File: config.mk
export PLATFORM = asap7
export DESIGN_NAME = alu_result_collector
export DESIGN_NICKNAME = d
export VERILOG_FILES = /design/src/rtl/alu_result_collector.sv
export SDC_FILE = /design/constraint.sdc
export NUM_CORES = 1
export LEC_CHECK = 0
export ABC_AREA = 1
export BUFFER_PORTS_ARGS = -buffer_cell BUFx2_ASAP7_75t_R
export CAP_MARGIN = 0
export CORE_ASPECT_RATIO = 0.9
export CORE_MARGIN = 1
export CORE_UTILIZATION = 60
export CORNER = BC
export DETAILED_ROUTE_END_ITERATION = 12
export MAX_ROUTING_LAYER = M5
export PLACE_DENSITY = 0.94
export SLEW_MARGIN = 20
export SYNTH_ARGS = -nofsm -noshare
export SYNTH_HDL_FRONTEND = slang
export SYNTH_SLANG_ARGS = --single-unit
File: constraint.sdc
# times in ps, capacitances in fF
create_clock -name CLK -period 350 [get_ports CLK]
set_input_delay 35 -clock CLK [delete_from_list [all_inputs] [get_ports CLK]]
set_output_delay 35 -clock CLK [all_outputs]
set_load 10 [all_outputs]
File: src/rtl/alu_result_collector.sv
`default_nettype none
// ============================================================================
//  Module      : alu_result_collector
//  Description : Collects one-hot ALU unit results into a first-word-fall-
//                through FIFO with sticky overflow/multi-flag error tracking.
//  Revision    : 1.0  initial release
// ============================================================================
module alu_result_collector #(
    parameter int Op_Width = 16,
    parameter int Depth    = 4
) (
    input  logic                     CLK,
    input  logic                     RST,
    input  logic [Op_Width-1:0]      Arith_OUT,
    input  logic [Op_Width-1:0]      Logic_OUT,
    input  logic [Op_Width-1:0]      CMP_OUT,
    input  logic [Op_Width-1:0]      Shift_OUT,
    input  logic                     Arith_FLAG,
    input  logic                     Logic_FLAG,
    input  logic                     CMP_FLAG,
    input  logic                     Shift_FLAG,
    input  logic                     Carry_OUT,
    input  logic                     Out_Ready,
    input  logic                     Err_Clr,
    output logic [Op_Width-1:0]      Out_Data,
    output logic [1:0]               Out_Src,
    output logic                     Out_Carry,
    output logic                     Out_Valid,
    output logic [$clog2(Depth):0]   Fifo_Count,
    output logic                     Overflow_Err,
    output logic                     Multi_Err,
    output logic [7:0]               Drop_Cnt
);

    localparam int c_ptr_w   = $clog2(Depth);
    localparam int c_cnt_w   = c_ptr_w + 1;
    localparam int c_entry_w = Op_Width + 3;
    localparam logic [c_cnt_w-1:0] c_full = Depth[c_cnt_w-1:0];

    logic [c_entry_w-1:0] r_mem [Depth];
    logic [c_ptr_w-1:0]   r_wr_ptr;
    logic [c_ptr_w-1:0]   r_rd_ptr;
    logic [c_cnt_w-1:0]   r_count;
    logic                 r_ovf_err;
    logic                 r_multi_err;
    logic [7:0]           r_drop_cnt;

    logic [3:0]           w_flags;
    logic                 w_one_hot;
    logic                 w_multi;
    logic [c_entry_w-1:0] w_entry;
    logic                 w_full;
    logic                 w_pop;
    logic                 w_push;
    logic                 w_ovf;
    logic                 w_drop;
    logic [c_entry_w-1:0] w_head;

    assign w_flags   = {Shift_FLAG, CMP_FLAG, Logic_FLAG, Arith_FLAG};
    assign w_one_hot = (w_flags != 4'd0) && ((w_flags & (w_flags - 4'd1)) == 4'd0);
    assign w_multi   = (w_flags != 4'd0) && !w_one_hot;

    // Entry layout: {src[1:0], carry, data}; carry only meaningful for arith
    always_comb begin
        w_entry = '0;
        case (w_flags)
            4'b0001: w_entry = {2'b00, Carry_OUT, Arith_OUT};
            4'b0010: w_entry = {2'b01, 1'b0,      Logic_OUT};
            4'b0100: w_entry = {2'b10, 1'b0,      CMP_OUT};
            4'b1000: w_entry = {2'b11, 1'b0,      Shift_OUT};
            default: w_entry = '0;
        endcase
    end

    assign w_full = (r_count == c_full);
    assign w_pop  = (r_count != '0) && Out_Ready;
    // A full FIFO can still accept when the head leaves on the same edge
    assign w_push = w_one_hot && (!w_full || w_pop);
    assign w_ovf  = w_one_hot && w_full && !w_pop;
    assign w_drop = w_ovf || w_multi;

    always_ff @(posedge CLK) begin
        if (RST && w_push) begin
            r_mem[r_wr_ptr] <= w_entry;
        end
    end

    always_ff @(posedge CLK) begin
        if (!RST) begin
            r_wr_ptr    <= '0;
            r_rd_ptr    <= '0;
            r_count     <= '0;
            r_ovf_err   <= 1'b0;
            r_multi_err <= 1'b0;
            r_drop_cnt  <= 8'd0;
        end else begin
            if (w_push) begin
                r_wr_ptr <= r_wr_ptr + 1'b1;
            end
            if (w_pop) begin
                r_rd_ptr <= r_rd_ptr + 1'b1;
            end
            case ({w_push, w_pop})
                2'b10:   r_count <= r_count + 1'b1;
                2'b01:   r_count <= r_count - 1'b1;
                default: r_count <= r_count;
            endcase

            // An error on the clearing edge takes precedence over the clear
            r_ovf_err   <= (r_ovf_err   && !Err_Clr) || w_ovf;
            r_multi_err <= (r_multi_err && !Err_Clr) || w_multi;
            if (Err_Clr) begin
                r_drop_cnt <= w_drop ? 8'd1 : 8'd0;
            end else if (w_drop && (r_drop_cnt != 8'hFF)) begin
                r_drop_cnt <= r_drop_cnt + 8'd1;
            end
        end
    end

    assign w_head       = r_mem[r_rd_ptr];
    assign Out_Valid    = (r_count != '0);
    assign Out_Data     = Out_Valid ? w_head[Op_Width-1:0] : '0;
    assign Out_Carry    = Out_Valid ? w_head[Op_Width]     : 1'b0;
    assign Out_Src      = Out_Valid ? w_head[Op_Width+2:Op_Width+1] : 2'b00;
    assign Fifo_Count   = r_count;
    assign Overflow_Err = r_ovf_err;
    assign Multi_Err    = r_multi_err;
    assign Drop_Cnt     = r_drop_cnt;

endmodule
`default_nettype wire

==> metrics.yaml, run 1 <==
drv_slew: 0
boundaryPins: 106
max_stage_delay_ps: 74
finalCritPeriodShare_pct: 87.2
syn_area_um2: 76.3
cellPowerDensity_mw_per_mm2: 20000
grt_max_degree: 42
hold_violations: 0
start_util_pct: 61.3
dpl.cell_count: 762
yosysWarnings: 1
clkTransAtPathRegs_ps: 21
setup_slack_ps: 44.8
cts_buffer_depth: 2
most-common-layout-cells: "AO21x1, BUFx2, DFFHQNx1, OAI21x1, INVx1"
clock_sinks: 95
status: "finished, final reports clean"
ir_worst_vdd_mv: 5.98
crit_required_ps: 315
placedInstanceArea_um2: 83.2
cts_setup_buffers: 0
gp_congestion: 0.604
die_h_um: 12.7
rsz0062_at_grt: "false"
p_leak_nw: 51.1
dr.pass1.iters: 4
synth_seq_cells: 95
core_um2: 125
hold_class: "in2reg"
cts_hold_buf: 0
remaining_drc_errors: 0
clkLatencyLatePin_ps: 49
critPathMostFrequentCell: "AO21x1"
cts_resized: 0
drtIter0Drc: 118
start_kind: "flip-flop"
ys_types: 25
area_delta_synth_final_pct: 12.6
syn_area_per_cell_um2: 0.125
crit_slowest_cell: "INVx1"
worstPathArrival_ps: 270
setup.worst_path.class: "reg2out"
root_buffer: "BUFx4"
die-area_um2: 176
post-place-ws_ps: 48.9
layout.nets: 768
syn-num-nets: 684
layoutNonFillerInstCount: 778
slew_headroom_pct: 37.9
viasPerCell: 7.67
tns_ps: 0
final_common_cell: "AO21x1"
fin_area_um2: 85.9
cts_buffers: 9
worstMarginPinSlew_ps: 199
hpwlAfterDp_um: 1210
fin_worst_skew_ps: 2.96
clock.fmax_mhz: 3280
grt.overflow.total: 0
n_antenna_cell: 0
worst_setup_path_end_kind: "output port"
critical_path.max_fanout: 38
drive_gt1_share_pct: 22.1
port_buffers: 105
crit_chain: "INVx1 -> AO21x1 -> AO21x1 -> AOI21x1 -> BUFx2"
avgRoutedWirePerCell_um: 2.14
std_cell_rows: 39
setup_viol: 0
first_global_vias: 5694
grt_pass1_wl_um: 2690
seq_area_frac_synth_pct: 36.3
routed_wl_um: 1670
fin_hold_ws_ps: 7.54
ant_nets: 0
die_w_um: 13.9
num_vias: 5969
max_cap_violations: 0
h-tree-depth: 3
track_usage_pct: 15.2
fin_crit_ps: 305
synth_cells: 611
cts_tree: "done"
-- cells in the mapped netlist --
master / number / area share [%]
NAND2x1: 32 / 3.7
AND2x2: 14 / 1.6
AO32x1: 1 / 0.15
NOR3x1: 1 / 0.21
AND2x4: 2 / 0.38
INVx1: 53 / 3.0
BUFx12f: 3 / 1.0
AO21x1: 154 / 18
NOR2x2: 2 / 0.38
BUFx2: 31 / 3.0
BUFx6f: 4 / 0.76
AO22x1: 1 / 0.17
AND3x1: 32 / 3.7
OAI21x1: 91 / 14
AOI22x1: 15 / 2.9
BUFx3: 2 / 0.23
NAND3x1: 5 / 1.1
AOI21x1: 31 / 4.7
OA21x2: 2 / 0.27
INVx2: 2 / 0.15
DFFHQNx1: 95 / 36
OR2x2: 1 / 0.11
OR4x1: 9 / 1.2
NAND2x2: 3 / 0.57
NOR2x1: 25 / 2.9
-- kinds of logic (layout without fill, tap and decap cells) --
kind of cell / count (synthesis) / in the layout / synth area share, %
DFF: 95 / 95 / 36.3
and+or+nand+nor: 126 / 126 / 15.7
AOI/OAI and AO/OA: 295 / 295 / 39.8
buffers and inverters: 95 / 184 / 8.18
-- per-stage QoR --
step | utilization (%) | total power [mW]
detailed placement | 66.8 | 1.41
global route | 69.0 | 1.76
global placement | 66.8 | 1.40
floorplan | - | 1.29
finish | 69.0 | 1.72
CTS | 69.0 | 1.72
-- path summary, 6_finish.rpt --
path / from / to / slack (ps) / cells past startpoint
worst min register to register: Drop_Cnt[6]$_SDFFE_PN0P_ / Drop_Cnt[6]$_SDFFE_PN0P_ / 38 / 1
worst max-delay path: flip-flop / Out_Carry / 45 / 5
worst min-delay path: RST / Fifo_Count[0]$_SDFFE_PN0P_ / 8 / 3
worst max register to register: Fifo_Count[1]$_SDFFE_PN0P_ / r_mem[1][10]$_DFFE_PP_ / 83 / 7
-- area by class of cell --
| class | count | area [µm²] |
|---|---|---|
| Clock inverter | 2 | 0.467 |
| Tap cell | 78 | 2.27 |
| Inverter | 55 | 2.43 |
| Clock buffer | 14 | 2.26 |
| Sequential cell | 95 | 27.7 |
| Timing Repair Buffer | 113 | 8.41 |
| Multi-Input combinational cell | 421 | 42.3 |
| Fill cell | 571 | 38.6 |
-- sequential cells by signal, indices dropped and copies added, names as in the netlist, named ones only --
register      flops
r_mem            76
Drop_Cnt          8
Fifo_Count        3
r_rd_ptr          2
r_wr_ptr          2
Multi_Err         1
Overflow_Err      1
-- layer usage --
| layer | wire length, µm | vias up | global-route usage [%] |
|---|---|---|---|
| M1 | - | 2278 | - |
| M2 | 602 | 3159 | 27.1 |
| M3 | 802 | 467 | 23.3 |
| M4 | 218 | 65 | 3.63 |
| M5 | 44 | 0 | 2.76 |
| M6 | 0 | 0 | - |
| M7 | 0 | - | - |
-- power breakdown --
part           internal (mW)  switching, mW  total, mW
Sequential             0.585         0.0595      0.645
Combinational          0.268          0.479      0.747
Clock                  0.176          0.150      0.327
-- critical path: cells and delay by family (launching register included) --
kind	cells	cell delay (ps)
AOI/OAI and AO/OA	3	66
buffers and inverters	2	104
DFF	1	41
No activity file was read; power rests on OpenSTA's default activity.
==> inputs of run 2 (changes only) <==
Settings changed: PLACE_DENSITY 0.94 to 0.86.
==> run 2 against run 1 <==
  * Non-clock buffer count rose by 2
  * Combinational power about the same
  * Largest power group unchanged
  * Clock power grew 5%
  * Utilization rose by 0.56 points
  * Via count is 2.0% lower
  * Global-route usage is 0.25 points lower
==> metrics.yaml, run 2 (synthesis results as in run 1) <==
status: "finished, final reports clean"
cellPowerDensity_mw_per_mm2: 20000  # about the same
layoutNonFillerInstCount: 780  # +0.26%
dr_wl_m3_um: 774  # -3.5%
cts_hold_buf: 0  # unchanged
setup_viol: 0  # unchanged
fin_crit_ps: 296  # -8.81 ps
critical_path.max_fanout: 20  # -47%
hold_class: "in2reg"
drt-m2-wl_um: 611  # +1.5%
std_cell_rows: 39  # unchanged
start_util_pct: 61.3  # unchanged
clkLatencyLatePin_ps: 50  # about the same
port_buffers: 105  # unchanged
tns_ps: 0  # unchanged
remaining_drc_errors: 0  # unchanged
grt_max_degree: 42  # unchanged
final_common_cell: "AO21x1"
placedInstanceArea_um2: 83.3  # +0.21%
fin_area_um2: 86.6  # +0.81%
hold_violations: 0  # unchanged
max_cap_violations: 0  # unchanged
core_um2: 125  # unchanged
cts_buffers: 9  # unchanged
area_delta_synth_final_pct: 13.5
die_h_um: 12.7  # unchanged
start_kind: "flip-flop"
avgRoutedWirePerCell_um: 2.10  # -1.9%
clock.fmax_mhz: 3370  # +3.0%
track_usage_pct: 14.9  # -0.25 points
slew_headroom_pct: 64.8  # +27 points
root_buffer: "BUFx4"
worst_setup_path_end_kind: "output port"
routed_wl_um: 1640  # -1.7%
hpwlAfterDp_um: 1170  # -3.7%
layout.nets: 770  # +0.26%
grt_pass1_wl_um: 2620  # -2.6%
fin_worst_skew_ps: 4.21  # +1.25 ps
crit_chain: "INVx1 -> BUFx3 -> AO21x1 -> AO21x1 -> AOI21x1 -> BUFx2"
crit_slowest_cell: "INVx1"
viasPerCell: 7.50  # -2.2%
clkTransAtPathRegs_ps: 23  # +2 ps
gp_congestion: 0.593  # -1.8%
post-place-ws_ps: 47.3  # -1.61 ps
boundaryPins: 106  # unchanged
cts_setup_buffers: 0  # unchanged
drtIter0Drc: 68  # -42%
p_leak_nw: 51.5  # +0.63%
worstPathArrival_ps: 261  # -9 ps
num_vias: 5852  # -2.0%
setup.worst_path.class: "reg2out"
p_total_mw: 1.73  # +0.78%
critPathMostFrequentCell: "AO21x1"
crit_required_ps: 315  # about the same
fillCellCount: 607  # +6.3%
ir_worst_vdd_mv: 5.50  # -8.1%
finalCritPeriodShare_pct: 84.7  # -2.5 points
crit_buf_inv: 3  # +1
drv_slew: 0  # unchanged
h-tree-depth: 3  # unchanged
first_global_vias: 5437  # -4.5%
die-area_um2: 176  # unchanged
rsz0062_at_grt: "false"
largest_register_ffs: 76  # unchanged
dpl.cell_count: 764  # +0.26%
wl_m4_um: 217  # -0.46%
ant_nets: 0  # unchanged
fin_hold_ws_ps: 5.36  # -2.18 ps
dr.pass1.iters: 4  # unchanged
setup_slack_ps: 53.6  # +8.81 ps
worstMarginPinSlew_ps: 113  # -85.9 ps
clock_sinks: 95  # unchanged
max_stage_delay_ps: 42  # -32 ps
cts_buffer_depth: 2  # unchanged
cts_resized: 0  # unchanged
top_register: "r_mem"
most-common-layout-cells: "AO21x1, BUFx2, DFFHQNx1, OAI21x1, INVx1"
n_antenna_cell: 0  # unchanged
grt.overflow.total: 0  # unchanged
cts_tree: "done"
die_w_um: 13.9  # unchanged
utilization_pct: 69.5  # +0.56 points
drive_gt1_share_pct: 22.4  # +0.22 points
crit_family: "buffers and inverters"
-- run 2: changes by cell type in the layout (fill, tap and decap cells not counted) --
| cell | previous run | this run |
|---|---|---|
| BUFx3 | 7 | 9 |
| CKINVDCx5p33 | 0 | 2 |
| INVx6 | 1 | 0 |
| BUFx4f | 2 | 0 |
| BUFx12 | 1 | 2 |
-- run 2: worst reg2reg max path, stage by stage (launching register included) --
cell and delay [ps]:
DFFHQNx1 49, NAND2x1 22, NOR3x1 24, AOI21x1 28, AND2x4 39, NAND2x1 54, BUFx6f 33, OAI21x1 15
-- run 2: power by group --
part           total, mW  switching [mW]  internal [mW]  leakage [nW]
Sequential         0.644          0.0584          0.585          14.1
Combinational      0.746           0.476          0.270          35.0
Clock              0.342           0.157          0.185          2.36
Total               1.73           0.691           1.04          51.5
-- run 2: layout make-up --
| class | count | area [µm²] | area share (%) |
|---|---|---|---|
| clock buffers | 13 | 2.26 | 2.61 |
| clock inverters | 3 | 0.991 | 1.14 |
| inverters | 55 | 2.43 | 2.81 |
| multi-input cells | 421 | 42.3 | 48.9 |
| flip-flops and latches | 95 | 27.7 | 32.0 |
| well taps | 78 | 2.27 | 2.63 |
| repair buffers | 115 | 8.59 | 9.92 |
-- run 2: final timing paths --
check,from,endpoint,slack [ps],depth (start not counted)
worst min-delay path,RST,Fifo_Count[0]$_SDFFE_PN0P_,5,3
worst max register to register,Fifo_Count[1]$_SDFFE_PN0P_,r_mem[1][15]$_DFFE_PP_,76,7
worst max-delay path,flip-flop,Out_Data[15],54,6
worst min register to register,Drop_Cnt[6]$_SDFFE_PN0P_,Drop_Cnt[6]$_SDFFE_PN0P_,38,1
-- run 2: routing by layer --
metal,up-vias,GRT usage [%],part of all wire [%]
M7,-,-,0
M5,0,2.60,2.1
M4,53,4.52,13
M2,3090,26.9,37
M3,427,22.0,47
M6,0,-,0
M1,2282,-,-
==> inputs of run 3 (changes only) <==
Settings changed: CORE_UTILIZATION 60 to 57, PLACE_DENSITY 0.86 to 0.82.
Clock period 350 ps to 285 ps, I/O delays scaled along.
==> run 3 against run 2 <==
  * Critical path depth stayed put
  * Sequential share of layout area grew 0.14 points
  * Via count decreased by 1.4%
  * Die area increased by 4.5%
  * Global-route usage down 0.14 points
  * Critical endpoint is now r_mem[0][15]$_DFFE_PP_
  * Largest cell class unchanged
  * Highest routed layer unchanged
==> metrics.yaml, run 3 (synthesis results as in run 1) <==
grt_use_m3_pct: 21.8  # -0.20 points
setup.worst_path.class: "reg2reg"
grt.overflow.total: 0  # unchanged
rrSetupSlack_ps: 27  # -49 ps
finalCritPeriodShare_pct: 90.5
cellPowerDensity_mw_per_mm2: 24500  # +22%
post-place-ws_ps: 43.0  # -4.28 ps
gp_congestion: 0.601  # +1.3%
most-common-layout-cells: "AO21x1, BUFx2, DFFHQNx1, OAI21x1, INVx1"
std_cell_rows: 40  # +2.6%
max_stage_delay_ps: 49  # +7 ps
final_common_cell: "AO21x1"
gr-max-usage-layer: "M2"
grtUsagem4_pct: 4.32  # -0.20 points
hold_depth: 4  # +1
worstPathArrival_ps: 294  # +33 ps
root_buffer: "BUFx4"
grt_max_degree: 42  # unchanged
first_global_vias: 5692  # +4.7%
fin_crit_ps: 258
clkLatencyLatePin_ps: 49  # about the same
routed_wl_um: 1640  # -0.18%
hpwlAfterDp_um: 1210  # +3.5%
track_usage_pct: 14.8  # -0.14 points
cts_tree: "done"
setup_slack_ps: 27.1  # -26.5 ps
seq_area_um2: 27.7  # unchanged
fin_worst_skew_ps: 2.74  # -1.47 ps
crit_chain: "NAND2x1 -> NOR3x1 -> AOI21x1 -> AND2x4 -> NAND2x2 -> OAI21x1"
hold_path_startpoint: "Err_Clr"
clock.fmax_mhz: 3880
fin_hold_ws_ps: 3.32  # -2.05 ps
cts_resized: 0  # unchanged
p_leak_nw: 51.6  # +0.35%
cts_buffer_depth: 2  # unchanged
tns_ps: 0  # unchanged
layoutNonFillerInstCount: 786  # +0.77%
die_h_um: 13.0  # +2.2%
ir_worst_vdd_mv: 8.93  # +62%
drive_gt1_share_pct: 22.8  # +0.44 points
multi_input_area_um2: 42.3  # unchanged
crit_required_ps: 321  # +6 ps
layout.nets: 774  # +0.52%
grtUsagem2_pct: 26.8  # -0.098 points
drtIter0Drc: 128  # +88%
start_util_pct: 58.1  # -3.1 points
ant_nets: 0  # unchanged
max_cap_violations: 0  # unchanged
die_w_um: 14.2  # +2.2%
num_vias: 5770  # -1.4%
avgRoutedWirePerCell_um: 2.08  # -0.94%
slew_headroom_pct: 65.0  # +0.22 points
status: "finished, final reports clean"
crit_slowest_cell: "NAND2x2"
cts_setup_buffers: 0  # unchanged
top_register: "r_mem"
rr_endpoint: "r_mem[0][15]$_DFFE_PP_"
hold_violations: 0  # unchanged
area_delta_synth_final_pct: 13.0
start_kind: "flip-flop"
setup_viol: 0  # unchanged
startpoint: "Fifo_Count[1]$_SDFFE_PN0P_"
worst_setup_path_end_kind: "flip-flop"
fillCellCount: 710  # +17%
largest_register_ffs: 76  # unchanged
clkTransAtPathRegs_ps: 21  # about the same
grt_pass1_wl_um: 2670  # +1.9%
rsz0062_at_grt: "false"
h-tree-depth: 3  # unchanged
reg2reg_from: "Fifo_Count[1]$_SDFFE_PN0P_"
hold_class: "in2reg"
remaining_drc_errors: 0  # unchanged
min_to: "Drop_Cnt[1]$_SDFFE_PN0P_"
cts_buffers: 9  # unchanged
worstMarginPinSlew_ps: 112  # -0.717 ps
boundaryPins: 106  # unchanged
dpl.cell_count: 769  # +0.65%
reg2reg_depth: 6  # -1
drv_slew: 0  # unchanged
port_buffers: 105  # unchanged
viasPerCell: 7.34  # -2.2%
core_um2: 131  # +5.4%
die-area_um2: 184  # +4.5%
critical_path.max_fanout: 41  # +110%
dr.pass1.iters: 3  # -1
clock_sinks: 95  # unchanged
n_antenna_cell: 0  # unchanged
run 3: cell types whose count changed in the layout (fill, tap and decap cells not counted):
cell          before  now
CKINVDCx6p67       1    0
BUFx3              9   12
INVx6              0    1
BUFx24             2    1
CKINVDCx5p33       2    0
BUFx12             2    4
BUFx2            105  107
run 3: area by class of cell:
class | count | area share [%]
multi-input combinational | 421 | 49.1
inverter | 55 | 2.82
clock buffer | 15 | 2.74
tap | 80 | 2.71
sequential | 95 | 32.1
clock inverter | 1 | 0.135
timing repair buffer | 119 | 10.4
run 3: how the worst max path moves through the flow:
stage                                             to  slack [ps]
after floorplan           Fifo_Count[1]$_SDFFE_PN0P_          36
after global placement        r_mem[2][18]$_DFFE_PP_          48
after detailed placement      r_mem[2][18]$_DFFE_PP_          43
after CTS                                Out_Data[8]          30
after global routing                     Out_Data[8]          19
final                         r_mem[0][15]$_DFFE_PP_          27
run 3: metal layers:
layer / wire length, µm / vias to the layer above
M1: - / 2290
M3: 756 / 381
M7: 0 / -
M5: 34 / 0
M2: 647 / 3056
M6: 0 / 0
M4: 198 / 43
run 3: what timing repair did:
action,4_1_cts,5_1_grt
hold buffers,1,0
endpoints found under the hold margin,3,0
endpoints found under the setup margin,0,0
run 3: report_power, final:
part	internal, mW	switching [mW]
registers	0.719	0.0739
clock network	0.224	0.177
logic	0.333	0.584
total	1.28	0.834
run 3: stage by stage:
step	utilization, %	cell area (µm²)	power [mW]
finish	65.7	86.2	2.11
global route	65.7	86.2	2.17
CTS	65.7	86.2	2.11
detailed placement	63.8	83.7	1.73
global placement	63.8	83.7	1.72
floorplan	-	76.3	1.59
run 3: critical path: cells and delay by family, from the launching register on:
kind,cells,cell delay (ps)
compound gates,2,45
flops,1,49
simple gates,4,129
